$ cat config.mk
export PLATFORM = asap7
export DESIGN_NAME = csla_seq_addsub
export DESIGN_NICKNAME = d
export VERILOG_FILES = /design/src/rtl/csla_seq_addsub.sv
export SDC_FILE = /design/constraint.sdc
export NUM_CORES = 1
export LEC_CHECK = 0
export BUFFER_PORTS_ARGS = -buffer_cell BUFx2_ASAP7_75t_R
export CORE_MARGIN = 1
export CORE_UTILIZATION = 58
export CORNER = WC
export CTS_CLUSTER_SIZE = 40
export DETAILED_ROUTE_END_ITERATION = 8
export MAX_ROUTING_LAYER = M5
export PLACE_DENSITY = 0.85
export SYNTH_ARGS = -nofsm -noshare
export SYNTH_HDL_FRONTEND = slang
export SYNTH_SLANG_ARGS = --single-unit
export TNS_END_PERCENT = 20
$ cat constraint.sdc
# times in ps, capacitances in fF
create_clock -name clk -period 1170 [get_ports clk]
set_input_delay 58.5 -clock clk [delete_from_list [all_inputs] [get_ports clk]]
set_output_delay 58.5 -clock clk [all_outputs]
set_load 10 [all_outputs]
$ cat src/rtl/csla_seq_addsub.sv
// Iterative carry-select add/subtract: one dual-rail chunk adder reused over
// WIDTH in an LSB_W-bit chunk followed by BLK-bit chunks, with valid/ready on both sides.
module csla_seq_addsub #(
    parameter int WIDTH = 66,
    parameter int BLK   = 8,
    parameter int LSB_W = 2
) (
    input  logic             clk,
    input  logic             rst_n,
    input  logic             in_valid,
    output logic             in_ready,
    input  logic             op,
    input  logic [WIDTH-1:0] a,
    input  logic [WIDTH-1:0] b,
    output logic             out_valid,
    input  logic             out_ready,
    output logic [WIDTH-1:0] res,
    output logic             cflag,
    output logic             zflag,
    output logic [1:0]       dbg_state
);

    localparam int LAST_K = (WIDTH - LSB_W) / BLK;
    localparam int CNT_W  = $clog2(LAST_K + 1);

    localparam logic [WIDTH-1:0] BLK_MASK   = {{(WIDTH-BLK){1'b0}}, {BLK{1'b1}}};
    localparam logic [WIDTH-1:0] LSB_MASK   = {{(WIDTH-LSB_W){1'b0}}, {LSB_W{1'b1}}};
    localparam logic [BLK-1:0]   LSB_MASK_B = {{(BLK-LSB_W){1'b0}}, {LSB_W{1'b1}}};

    typedef enum logic [1:0] {
        S_IDLE = 2'd0,
        S_RUN  = 2'd1,
        S_DONE = 2'd2
    } state_t;

    // Handshake: a transfer happens on a rising edge where valid && ready.
    // in_ready is high only in IDLE, out_valid only in DONE, so an accept
    // and a result handoff can never share an edge.

    state_t           state_q, state_d;
    logic [CNT_W-1:0] cnt_q, cnt_d;
    logic             carry_q, carry_d;
    logic             op_q, op_d;
    logic [WIDTH-1:0] a_q, a_d;
    logic [WIDTH-1:0] b_q, b_d;
    logic [WIDTH-1:0] res_q, res_d;
    logic             cflag_q, cflag_d;
    logic             zflag_q, zflag_d;

    int               off;
    logic [WIDTH-1:0] a_sh, b_sh, mask;
    logic [BLK-1:0]   ca, cb;
    logic [BLK:0]     sum0, sum1, sel;
    logic             cout;
    logic [WIDTH-1:0] res_merged;

    // Chunk datapath: both carry-in candidates computed, carry register selects.
    always_comb begin
        off  = (cnt_q == '0) ? 0 : LSB_W + BLK * (int'(cnt_q) - 1);
        mask = (cnt_q == '0) ? LSB_MASK : BLK_MASK;
        a_sh = a_q >> off;
        b_sh = b_q >> off;
        ca   = a_sh[BLK-1:0];
        cb   = b_sh[BLK-1:0];
        if (cnt_q == '0) begin
            ca = ca & LSB_MASK_B;
            cb = cb & LSB_MASK_B;
        end
        sum0 = {1'b0, ca} + {1'b0, cb};
        sum1 = sum0 + {{BLK{1'b0}}, 1'b1};
        sel  = carry_q ? sum1 : sum0;
        // The narrow first chunk carries out of bit LSB_W, not bit BLK.
        cout = (cnt_q == '0) ? sel[LSB_W] : sel[BLK];
        res_merged = (res_q & ~(mask << off))
                   | (({{(WIDTH-BLK){1'b0}}, sel[BLK-1:0]} & mask) << off);
    end

    always_comb begin
        state_d = state_q;
        cnt_d   = cnt_q;
        carry_d = carry_q;
        op_d    = op_q;
        a_d     = a_q;
        b_d     = b_q;
        res_d   = res_q;
        cflag_d = cflag_q;
        zflag_d = zflag_q;
        case (state_q)
            S_IDLE: begin
                if (in_valid) begin
                    a_d     = a;
                    b_d     = op ? ~b : b;
                    op_d    = op;
                    carry_d = op;
                    cnt_d   = '0;
                    state_d = S_RUN;
                end
            end
            S_RUN: begin
                res_d   = res_merged;
                carry_d = cout;
                if (cnt_q == CNT_W'(LAST_K)) begin
                    // Subtract reports borrow, the inverse of the final carry.
                    cflag_d = cout ^ op_q;
                    zflag_d = (res_merged == '0);
                    state_d = S_DONE;
                end else begin
                    cnt_d = cnt_q + 1'b1;
                end
            end
            S_DONE: begin
                if (out_ready) state_d = S_IDLE;
            end
            default: state_d = S_IDLE;
        endcase
    end

    always_ff @(posedge clk or negedge rst_n) begin
        if (!rst_n) begin
            state_q <= S_IDLE;
            cnt_q   <= '0;
            carry_q <= 1'b0;
            op_q    <= 1'b0;
            a_q     <= '0;
            b_q     <= '0;
            res_q   <= '0;
            cflag_q <= 1'b0;
            zflag_q <= 1'b0;
        end else begin
            state_q <= state_d;
            cnt_q   <= cnt_d;
            carry_q <= carry_d;
            op_q    <= op_d;
            a_q     <= a_d;
            b_q     <= b_d;
            res_q   <= res_d;
            cflag_q <= cflag_d;
            zflag_q <= zflag_d;
        end
    end

    assign in_ready  = (state_q == S_IDLE);
    assign out_valid = (state_q == S_DONE);
    assign res       = res_q;
    assign cflag     = cflag_q;
    assign zflag     = zflag_q;
    assign dbg_state = state_q;

endmodule

==> out/qor.txt, run 1 <==
Starting Density: 59.2%
# diodes: 0
setup TNS: 0 ps
Tightest Pin Transition: 292 ps
die width: 19.6 µm
register area share after synthesis: 43.9%
DPL Wire Length: 3270 µm
clk sinks: 208
GRT Util Overall: 20.5%
worst hold slack: -1.63 ps
leakage power: 2.16 µW
first-pass GRT wire length: 7700 µm
# setup viols final: 0
via count: 15.4k
Syn Inst Count: 1235
share of post-route cells with drive strength above 1: 45.6%
reg2reg end: zflag$_DFFE_PN0P_
final WL: 5040 µm
ys flop type: DFFASRHQNx1
post-synth top area share: 43.9%
DRT iter0 DRCs: 541
CTS tree: built
grt ovf: 0
crit share post-route: 98.5%
Worst slew margin: 8.64%
IO Count: 209
final hold viol count: 2
r2r setup slk: 18 ps
r2r worst-path depth: 18
Yosys reg bits: 208
post-synth cell types: 46
vias in the first global route: 14.0k
CP Class: reg -> reg
# port buffers: 208
die footprint: 384 µm²
Max Cap Violations: 0
pwr dens: 6530 nW/µm²
CORE AREA: 303 µm²
worst min path class: in -> async
top cells by area, synth: DFFASRHQNx1 44%, AO21x1 8.3%, OA21x2 6.3%
# H-tree levels: 1
CP Launch Type: flip-flop
Layout Cells excl Fill: 2043
CP max FO: 20
failing checks: negative hold slack
Worst Path Required: 1278 ps
Clock Latency Late Sink: 146 ps
fmax: 868 MHz
Post-route DRC: 0
Post-DRT Antenna Nets: 0
Reg clk slew, reported paths: 24 ps
vias per cell: 7.52
NumNets Final: 2036
area grow syn2layout: 28.3%
min cycle time layout: 1152 ps
yosys warns: 1
largest net degree at the start of global routing: 100
RR Startpoint: cnt_q[1]$_DFFE_PN0P_
cell type with the highest aggregate area in the netlist: DFFASRHQNx1
clock buffer count from CTS: 26
Worst setup EP type: flip-flop
drt first pass iters: 4
CP arrival: 1260 ps
DP Cell Count: 1712
final setup skew: 12.8 ps
Die H: 19.6 µm
Max clock buf depth: 3
routability cong.: 0.688
# rows: 64
asr flop ratio synth: 100%
Final Max Slew Viols: 0
peak supply drop: 4.56 mV
outcome: complete, but fails checks
Root Buffer: BUFx4
Netlist Area Pre-Place: 180 µm²
Syn Area/Cell: 0.145 µm²
Avg WL per Cell: 2.47 µm
cells in the mapped netlist, types with 8 or more instances:
cell and number:
AND3x1 29, OAI21x1 11, DFFASRHQNx1 208, NAND2x1 96, XNOR2x2 27, OR2x2 11, AND2x2 46, OAI22x1 17
NOR2x1 81, OR3x1 25, OA22x2 9, AND4x1 9, AO32x1 24, INVx1 99, OA21x2 111, XOR2x2 58
OA211x2 21, AO21x1 170, AOI21x1 16, BUFx2 83, AO22x1 8
final cells by class:
cell class / count / area (µm²)
multi-input combinational: 833 / 89.2
sequential: 208 / 78.8
fill: 1340 / 72.8
timing repair buffer: 518 / 38.4
tie: 208 / 9.10
clock buffer: 46 / 6.69
inverter: 101 / 4.48
tap: 128 / 3.73
clock inverter: 1 / 0.0729
cell families (layout without fill, tap and decap cells):
| kind of cell | Yosys count | count (layout) | share of synthesized area [%] |
|---|---|---|---|
| AO/OA/AOI/OAI | 419 | 419 | 25.1 |
| AND/OR/NAND/NOR | 325 | 325 | 16.5 |
| flip-flops | 208 | 208 | 43.9 |
| buffers and inverters | 193 | 666 | 6.42 |
| XOR/XNOR | 85 | 85 | 7.59 |
| adder cells (fa/ha/maj) | 4 | 4 | 0.414 |
| other | 1 | 208 | 0.0244 |
critical path: stages, from the launching register on:
cell and delay, ps:
DFFASRHQNx1 126, BUFx6f 58, AND2x2 71, AO222x2 76
OR4x1 80, AO221x1 64, AOI221x1 40, AOI221x1 56
INVx1 33, AO21x1 37, MAJx2 37, NAND2x1 19
FAx1 51, FAx1 101, INVx1 40, XNOR2x2 65
AO221x1 57, AND5x1 62, AO32x1 37
how the worst max path moves through the flow:
stage / start / to / slack, ps / cells past startpoint
floorplan: cnt_q[0]$_DFFE_PN0P_ / zflag$_DFFE_PN0P_ / 108 / 20
global placement: cnt_q[0]$_DFFE_PN0P_ / zflag$_DFFE_PN0P_ / 39 / 18
detailed placement: cnt_q[0]$_DFFE_PN0P_ / zflag$_DFFE_PN0P_ / 9 / 18
CTS: cnt_q[0]$_DFFE_PN0P_ / zflag$_DFFE_PN0P_ / 4 / 18
global route: cnt_q[1]$_DFFE_PN0P_ / zflag$_DFFE_PN0P_ / -2 / 18
finish: cnt_q[1]$_DFFE_PN0P_ / zflag$_DFFE_PN0P_ / 18 / 18
what timing repair did:
action	4_1_cts	5_1_grt
setup buffers	0	5
endpoints found under the setup margin	0	1
endpoints found under the hold margin	232	7
hold buffers	272	7
metal layers:
layer  track usage [%]  up-vias  routed length [µm]  share of wire (%)
M1                   -     5346                   -                  -
M2                34.2     8187                1480                 29
M3                34.9     1609                2650                 53
M4                3.28      219                 692                 14
M5                3.83        0                 214                4.2
M6                   -        0                   0                  0
M7                   -        -                   0                  0
cell usage in the layout, fill, tap and decap left out, types with 7 or more instances in the layout:
cell,Yosys,routed
AOI21x1,16,16
OAI21x1,11,11
BUFx2,83,516
OA22x2,9,9
OR2x2,11,11
AO21x1,170,170
AND4x1,9,9
TIEHIx1,1,208
XOR2x2,58,58
DFFASRHQNx1,208,208
AND2x2,46,46
INVx1,99,98
BUFx8,0,30
XNOR2x2,27,27
OA211x2,21,21
AO32x1,24,24
AND5x1,7,7
OR3x1,25,25
OA21x2,111,111
AO22x1,8,8
NAND2x1,96,96
NOR2x1,81,81
AND3x1,29,29
OAI22x1,17,17
OR4x1,7,7
power breakdown:
part	leakage, µW	switching, µW	internal (µW)	total [µW]
Clock	0.122	60.0	83.0	143
Combinational	1.52	566	434	1000
Sequential	0.514	72.7	287	360
per-stage QoR:
stage                     setup slack, ps  instance area (µm²)  utilization (%)  power (µW)
after floorplan                       108                  189                -        1140
after detailed placement             9.26                  203             66.9        1290
final                                18.1                  231             76.0        1500
after CTS                            4.21                  230             75.7        1470
after global routing                -1.61                  231             76.0        1540
after global placement               38.9                  203             66.9        1280
registers in the layout, indices dropped and copies added (netlist names):
register,flops
cnt_q,4
b_q,66
zflag,1
a_q,66
carry_q,1
res,66
op_q,1
cflag,1
dbg_state,2
No activity file was read; power rests on OpenSTA's default activity.
==> run 2: changes to the inputs <==
==> constraint.sdc (replaced) <==
# times in ps, capacitances in fF
create_clock -name clk -period 1170 [get_ports clk]
set_input_delay 117 -clock clk [delete_from_list [all_inputs] [get_ports clk]]
set_output_delay 117 -clock clk [all_outputs]
set_load 10 [all_outputs]
==> run 2 against run 1 <==
The run now ends clean. Non-clock buffer count shrank 243. Maximum frequency rose by 1.0%. First-iteration DRC count decreased by 1.3%. Register-to-register slack better by 12 ps. Die area did not move. Worst setup slack better by 12 ps. Clock skew down 1.1 ps. Cell area down 7.5%. Largest cell class unchanged.
==> out/qor.txt, run 2 (synthesis results as in run 1) <==
clk sinks: 208
commonest non-fill, non-tap cell in the layout: BUFx2
WL M2: 1390 µm
# setup viols final: 0
clock buffer count from CTS: 25
routability cong.: 0.687
area grow syn2layout: 18.7%
Reg clk slew, reported paths: 25 ps
worst min path class: in -> reg
most frequent cells in the layout: 267 x BUFx2, 208 x DFFASRHQNx1, 208 x TIEHIx1
final setup skew: 11.7 ps
Detail Route M4 WL: 603 µm
DPL Wire Length: 3290 µm
largest net degree at the start of global routing: 101
NumNets Final: 1792
CORE AREA: 303 µm²
Root Buffer: BUFx4
drt first pass iters: 6
CTS tree: built
Worst slew margin: 15.0%
Max Cap Violations: 0
DRT iter0 DRCs: 534
crit share post-route: 97.4%
RSZ-0062 raised after global routing: no
placed inst area: 203 µm²
Worst setup EP type: flip-flop
first-pass GRT wire length: 6650 µm
outcome: finished clean
multi-input logic area: 89.2 µm²
final WL: 4380 µm
vias in the first global route: 12.3k
CP Class: reg -> reg
die footprint: 384 µm²
# rows: 64
CP max FO: 11
Post-route DRC: 0
Max clock buf depth: 3
Fillers: 1476
Clock Latency Late Sink: 140 ps
grt ovf: 0
Tightest Pin Transition: 272 ps
# H-tree levels: 1
Reg area: 78.8 µm²
Avg WL per Cell: 2.44 µm
Final Max Slew Viols: 0
# port buffers: 208
setup TNS: 0 ps
IO Count: 209
Post-DRT Antenna Nets: 0
vias per cell: 7.60
worst hold slack: 8.90 ps
via count: 13.7k
min cycle time layout: 1140 ps
Worst Path Required: 1273 ps
M3 wire length: 2200 µm
die width: 19.6 µm
cell area after layout: 213 µm²
GRT Util Overall: 17.5%
Die H: 19.6 µm
fmax: 877 MHz
Starting Density: 59.2%
final hold viol count: 0
CP arrival: 1243 ps
share of post-route cells with drive strength above 1: 37.6%
CP Launch Type: flip-flop
# diodes: 0
-- run 2: area by class of cell --
class	count	share of cell area, %
Inverter	101	2.10
Sequential cell	208	37.0
Timing Repair Buffer	275	9.70
Clock buffer	43	3.26
Multi-Input combinational cell	833	41.8
Tie cell	208	4.27
Clock inverter	2	0.0753
Tap cell	128	1.75
-- run 2: final timing paths --
check                                      from                  end  slack, ps  cells after the start
max in group asynchronous                 rst_n  res[30]$_DFFE_PN0P_        933                      3
setup reg to reg           cnt_q[2]$_DFFE_PN0P_    zflag$_DFFE_PN0P_         30                     19
min in group asynchronous                 rst_n   b_q[1]$_DFFE_PN0P_          9                      2
setup / recovery           cnt_q[2]$_DFFE_PN0P_    zflag$_DFFE_PN0P_         30                     19
hold / removal                            a[61]  a_q[61]$_DFFE_PN0P_          9                      2
hold reg to reg             b_q[25]$_DFFE_PN0P_  b_q[25]$_DFFE_PN0P_         87                      1
-- run 2: what timing repair did --
action / in CTS / in global routing
resized for setup: 0 / 2
hold endpoints to repair: 63 / 36
setup endpoints to repair: 0 / 1
hold buffers: 1 / 36
setup buffers: 0 / 4
-- run 2: routing by layer --
metal | part of all wire (%) | vias up | track usage [%]
M1 | - | 4856 | -
M2 | 32 | 7329 | 31.2
M3 | 50 | 1297 | 27.7
M4 | 14 | 181 | 3.27
M5 | 4.2 | 0 | 3.62
M6 | 0 | 0 | -
M7 | 0 | - | -
-- run 2: stage by stage --
step                      util (%)  cells  worst slack [ps]
after detailed placement      66.9   1712              9.90
after global placement        66.9   1712              33.0
final                         70.3   1798              29.9
after floorplan                  -   1442               108
after global routing          70.3   1798              2.93
after CTS                     69.3   1758             0.121
-- run 2: critical path: stages (launching register included) --
cell	delay (ps)
DFFASRHQNx1	138
BUFx2	71
AO21x1	39
OA31x2	69
OR5x1	70
OA21x2	33
AO221x1	58
AOI221x1	43
AOI221x1	61
INVx1	34
AO21x1	37
MAJx2	36
NAND2x1	17
FAx1	47
FAx1	94
INVx1	38
XNOR2x2	63
AO221x1	55
AND5x1	60
AO32x1	36
Power of run 2 is not shown: default switching activity piles up to over one toggle a cycle in this logic, so the estimate is an artifact.
==> run 3: changes to the inputs <==
--- a/config.mk
+++ b/config.mk
@@ -6,13 +6,15 @@
 export NUM_CORES = 1
 export LEC_CHECK = 0
 export BUFFER_PORTS_ARGS = -buffer_cell BUFx2_ASAP7_75t_R
+export CAP_MARGIN = 20
 export CORE_MARGIN = 1
-export CORE_UTILIZATION = 58
+export CORE_UTILIZATION = 55
 export CORNER = WC
+export CTS_BUF_LIST = BUFx4_ASAP7_75t_R BUFx8_ASAP7_75t_R
 export CTS_CLUSTER_SIZE = 40
 export DETAILED_ROUTE_END_ITERATION = 8
 export MAX_ROUTING_LAYER = M5
-export PLACE_DENSITY = 0.85
+export PLACE_DENSITY = 0.82
 export SYNTH_ARGS = -nofsm -noshare
 export SYNTH_HDL_FRONTEND = slang
 export SYNTH_SLANG_ARGS = --single-unit
==> run 3 against run 2 <==
Worst setup slack worse by 5.3 ps. Largest cell class unchanged. Final cell count up 1.9%. Clock skew is 0.21 ps higher. Register-to-register slack worse by 5 ps. Critical endpoint unchanged. Maximum frequency fell by 0.47%.
==> out/qor.txt, run 3 (synthesis results as in run 1) <==
outcome: finished clean
CP Class: reg -> reg
critical path launch point: cnt_q[1]$_DFFE_PN0P_
Worst slew margin: 13.2%
# rows: 66
Max clock buf depth: 3
commonest non-fill, non-tap cell in the layout: BUFx2
GRT Util Overall: 16.7%
via count: 13.9k
Avg WL per Cell: 2.44 µm
vias per cell: 7.61
IO Count: 209
final hold viol count: 0
routability cong.: 0.694
Post-DRT Antenna Nets: 0
CORE AREA: 321 µm²
Max Cap Violations: 0
crit share post-route: 97.9%
clock buffer count from CTS: 26
# port buffers: 208
grt ovf: 0
first-pass GRT wire length: 6660 µm
worst min path class: in -> reg
Layout Cells excl Fill: 1833
area grow syn2layout: 19.7%
Fillers: 1573
die footprint: 403 µm²
Reg clk slew, reported paths: 22 ps
DP Cell Count: 1716
CP max FO: 33
Starting Density: 55.9%
Clock Latency Late Sink: 144 ps
DRT iter0 DRCs: 540
largest net degree at the start of global routing: 101
Die H: 20.1 µm
critical hold path startpoint: a[61]
most frequent cells in the layout: 289 x BUFx2, 208 x DFFASRHQNx1, 208 x TIEHIx1
Worst setup EP type: flip-flop
Worst Path Required: 1276 ps
die width: 20.1 µm
CP arrival: 1251 ps
clk sinks: 208
share of post-route cells with drive strength above 1: 38.7%
min cycle time layout: 1145 ps
final setup skew: 11.9 ps
NumNets Final: 1823
Reg area: 78.8 µm²
# setup viols final: 0
multi-input logic area: 89.2 µm²
drt first pass iters: 4
vias in the first global route: 12.2k
# H-tree levels: 1
Final Max Slew Viols: 0
final WL: 4480 µm
Root Buffer: BUFx4
CTS tree: built
Post-route DRC: 0
fmax: 873 MHz
RR Startpoint: cnt_q[1]$_DFFE_PN0P_
Tightest Pin Transition: 278 ps
# diodes: 0
DPL Wire Length: 3340 µm
CP Launch Type: flip-flop
==> run 3: changes by cell type in the layout (fill, tap and decap cells not counted), sizes merged <==
cell     change
INV          +3
CKINVDC      +1
BUF         +27
==> run 3: critical path, cell delays in order (launching register included) <==
cell	delay (ps)
DFFASRHQNx1	124
BUFx2	53
INVx3	12
BUFx4	63
OR3x1	45
AND5x1	71
AOI22x1	27
AO221x1	60
AOI221x1	41
AOI221x1	54
INVx1	32
AO21x1	36
MAJx2	36
NAND2x1	18
FAx1	52
FAx1	105
INVx1	42
XNOR2x2	67
AO221x1	57
AND5x1	60
AO32x1	37
==> run 3: layout make-up <==
type,count,share of cell area [%]
clock inverters,6,0.325
inverters,101,2.08
flip-flops and latches,208,36.7
repair buffers,305,10.6
well taps,132,1.79
tie cells,208,4.23
clock buffers,40,2.85
multi-input cells,833,41.5
==> run 3: path summary, 6_finish.rpt <==
path | to | slack [ps] | cells past startpoint
setup / recovery | zflag$_DFFE_PN0P_ | 25 | 20
max in group asynchronous | res[37]$_DFFE_PN0P_ | 913 | 3
min in group asynchronous | b_q[5]$_DFFE_PN0P_ | 23 | 2
setup reg to reg | zflag$_DFFE_PN0P_ | 25 | 20
hold / removal | a_q[61]$_DFFE_PN0P_ | 10 | 2
hold reg to reg | b_q[33]$_DFFE_PN0P_ | 84 | 1
==> run 3: per-layer routing <==
layer	track usage, %	wire, µm	up-vias
M7	-	0	-
M6	-	0	0
M5	3.15	180	0
M4	2.70	621	166
M3	26.5	2240	1368
M2	30.4	1440	7497
M1	-	-	4918
==> run 3: through the flow <==
stage,setup slack (ps),TNS [ps],instance area (µm²),util (%),hold slack [ps]
after floorplan,108,0,189,-,78.9
after global placement,31.8,0,203,63.2,83.1
after detailed placement,13.0,0,203,63.2,84.7
after CTS,5.57,0,210,65.3,0.609
after global routing,-3.47,-3.47,215,66.9,-1.78
final,24.6,0,215,66.9,9.70
==> run 3: repair_timing <==
| action | CTS | global route |
|---|---|---|
| hold endpoints to repair | 0 | 72 |
| gates resized for setup | 0 | 4 |
| setup endpoints to repair | 0 | 1 |
| setup buffers | 0 | 9 |
| hold buffers | 0 | 62 |
Power of run 3 is left out for the same reason.
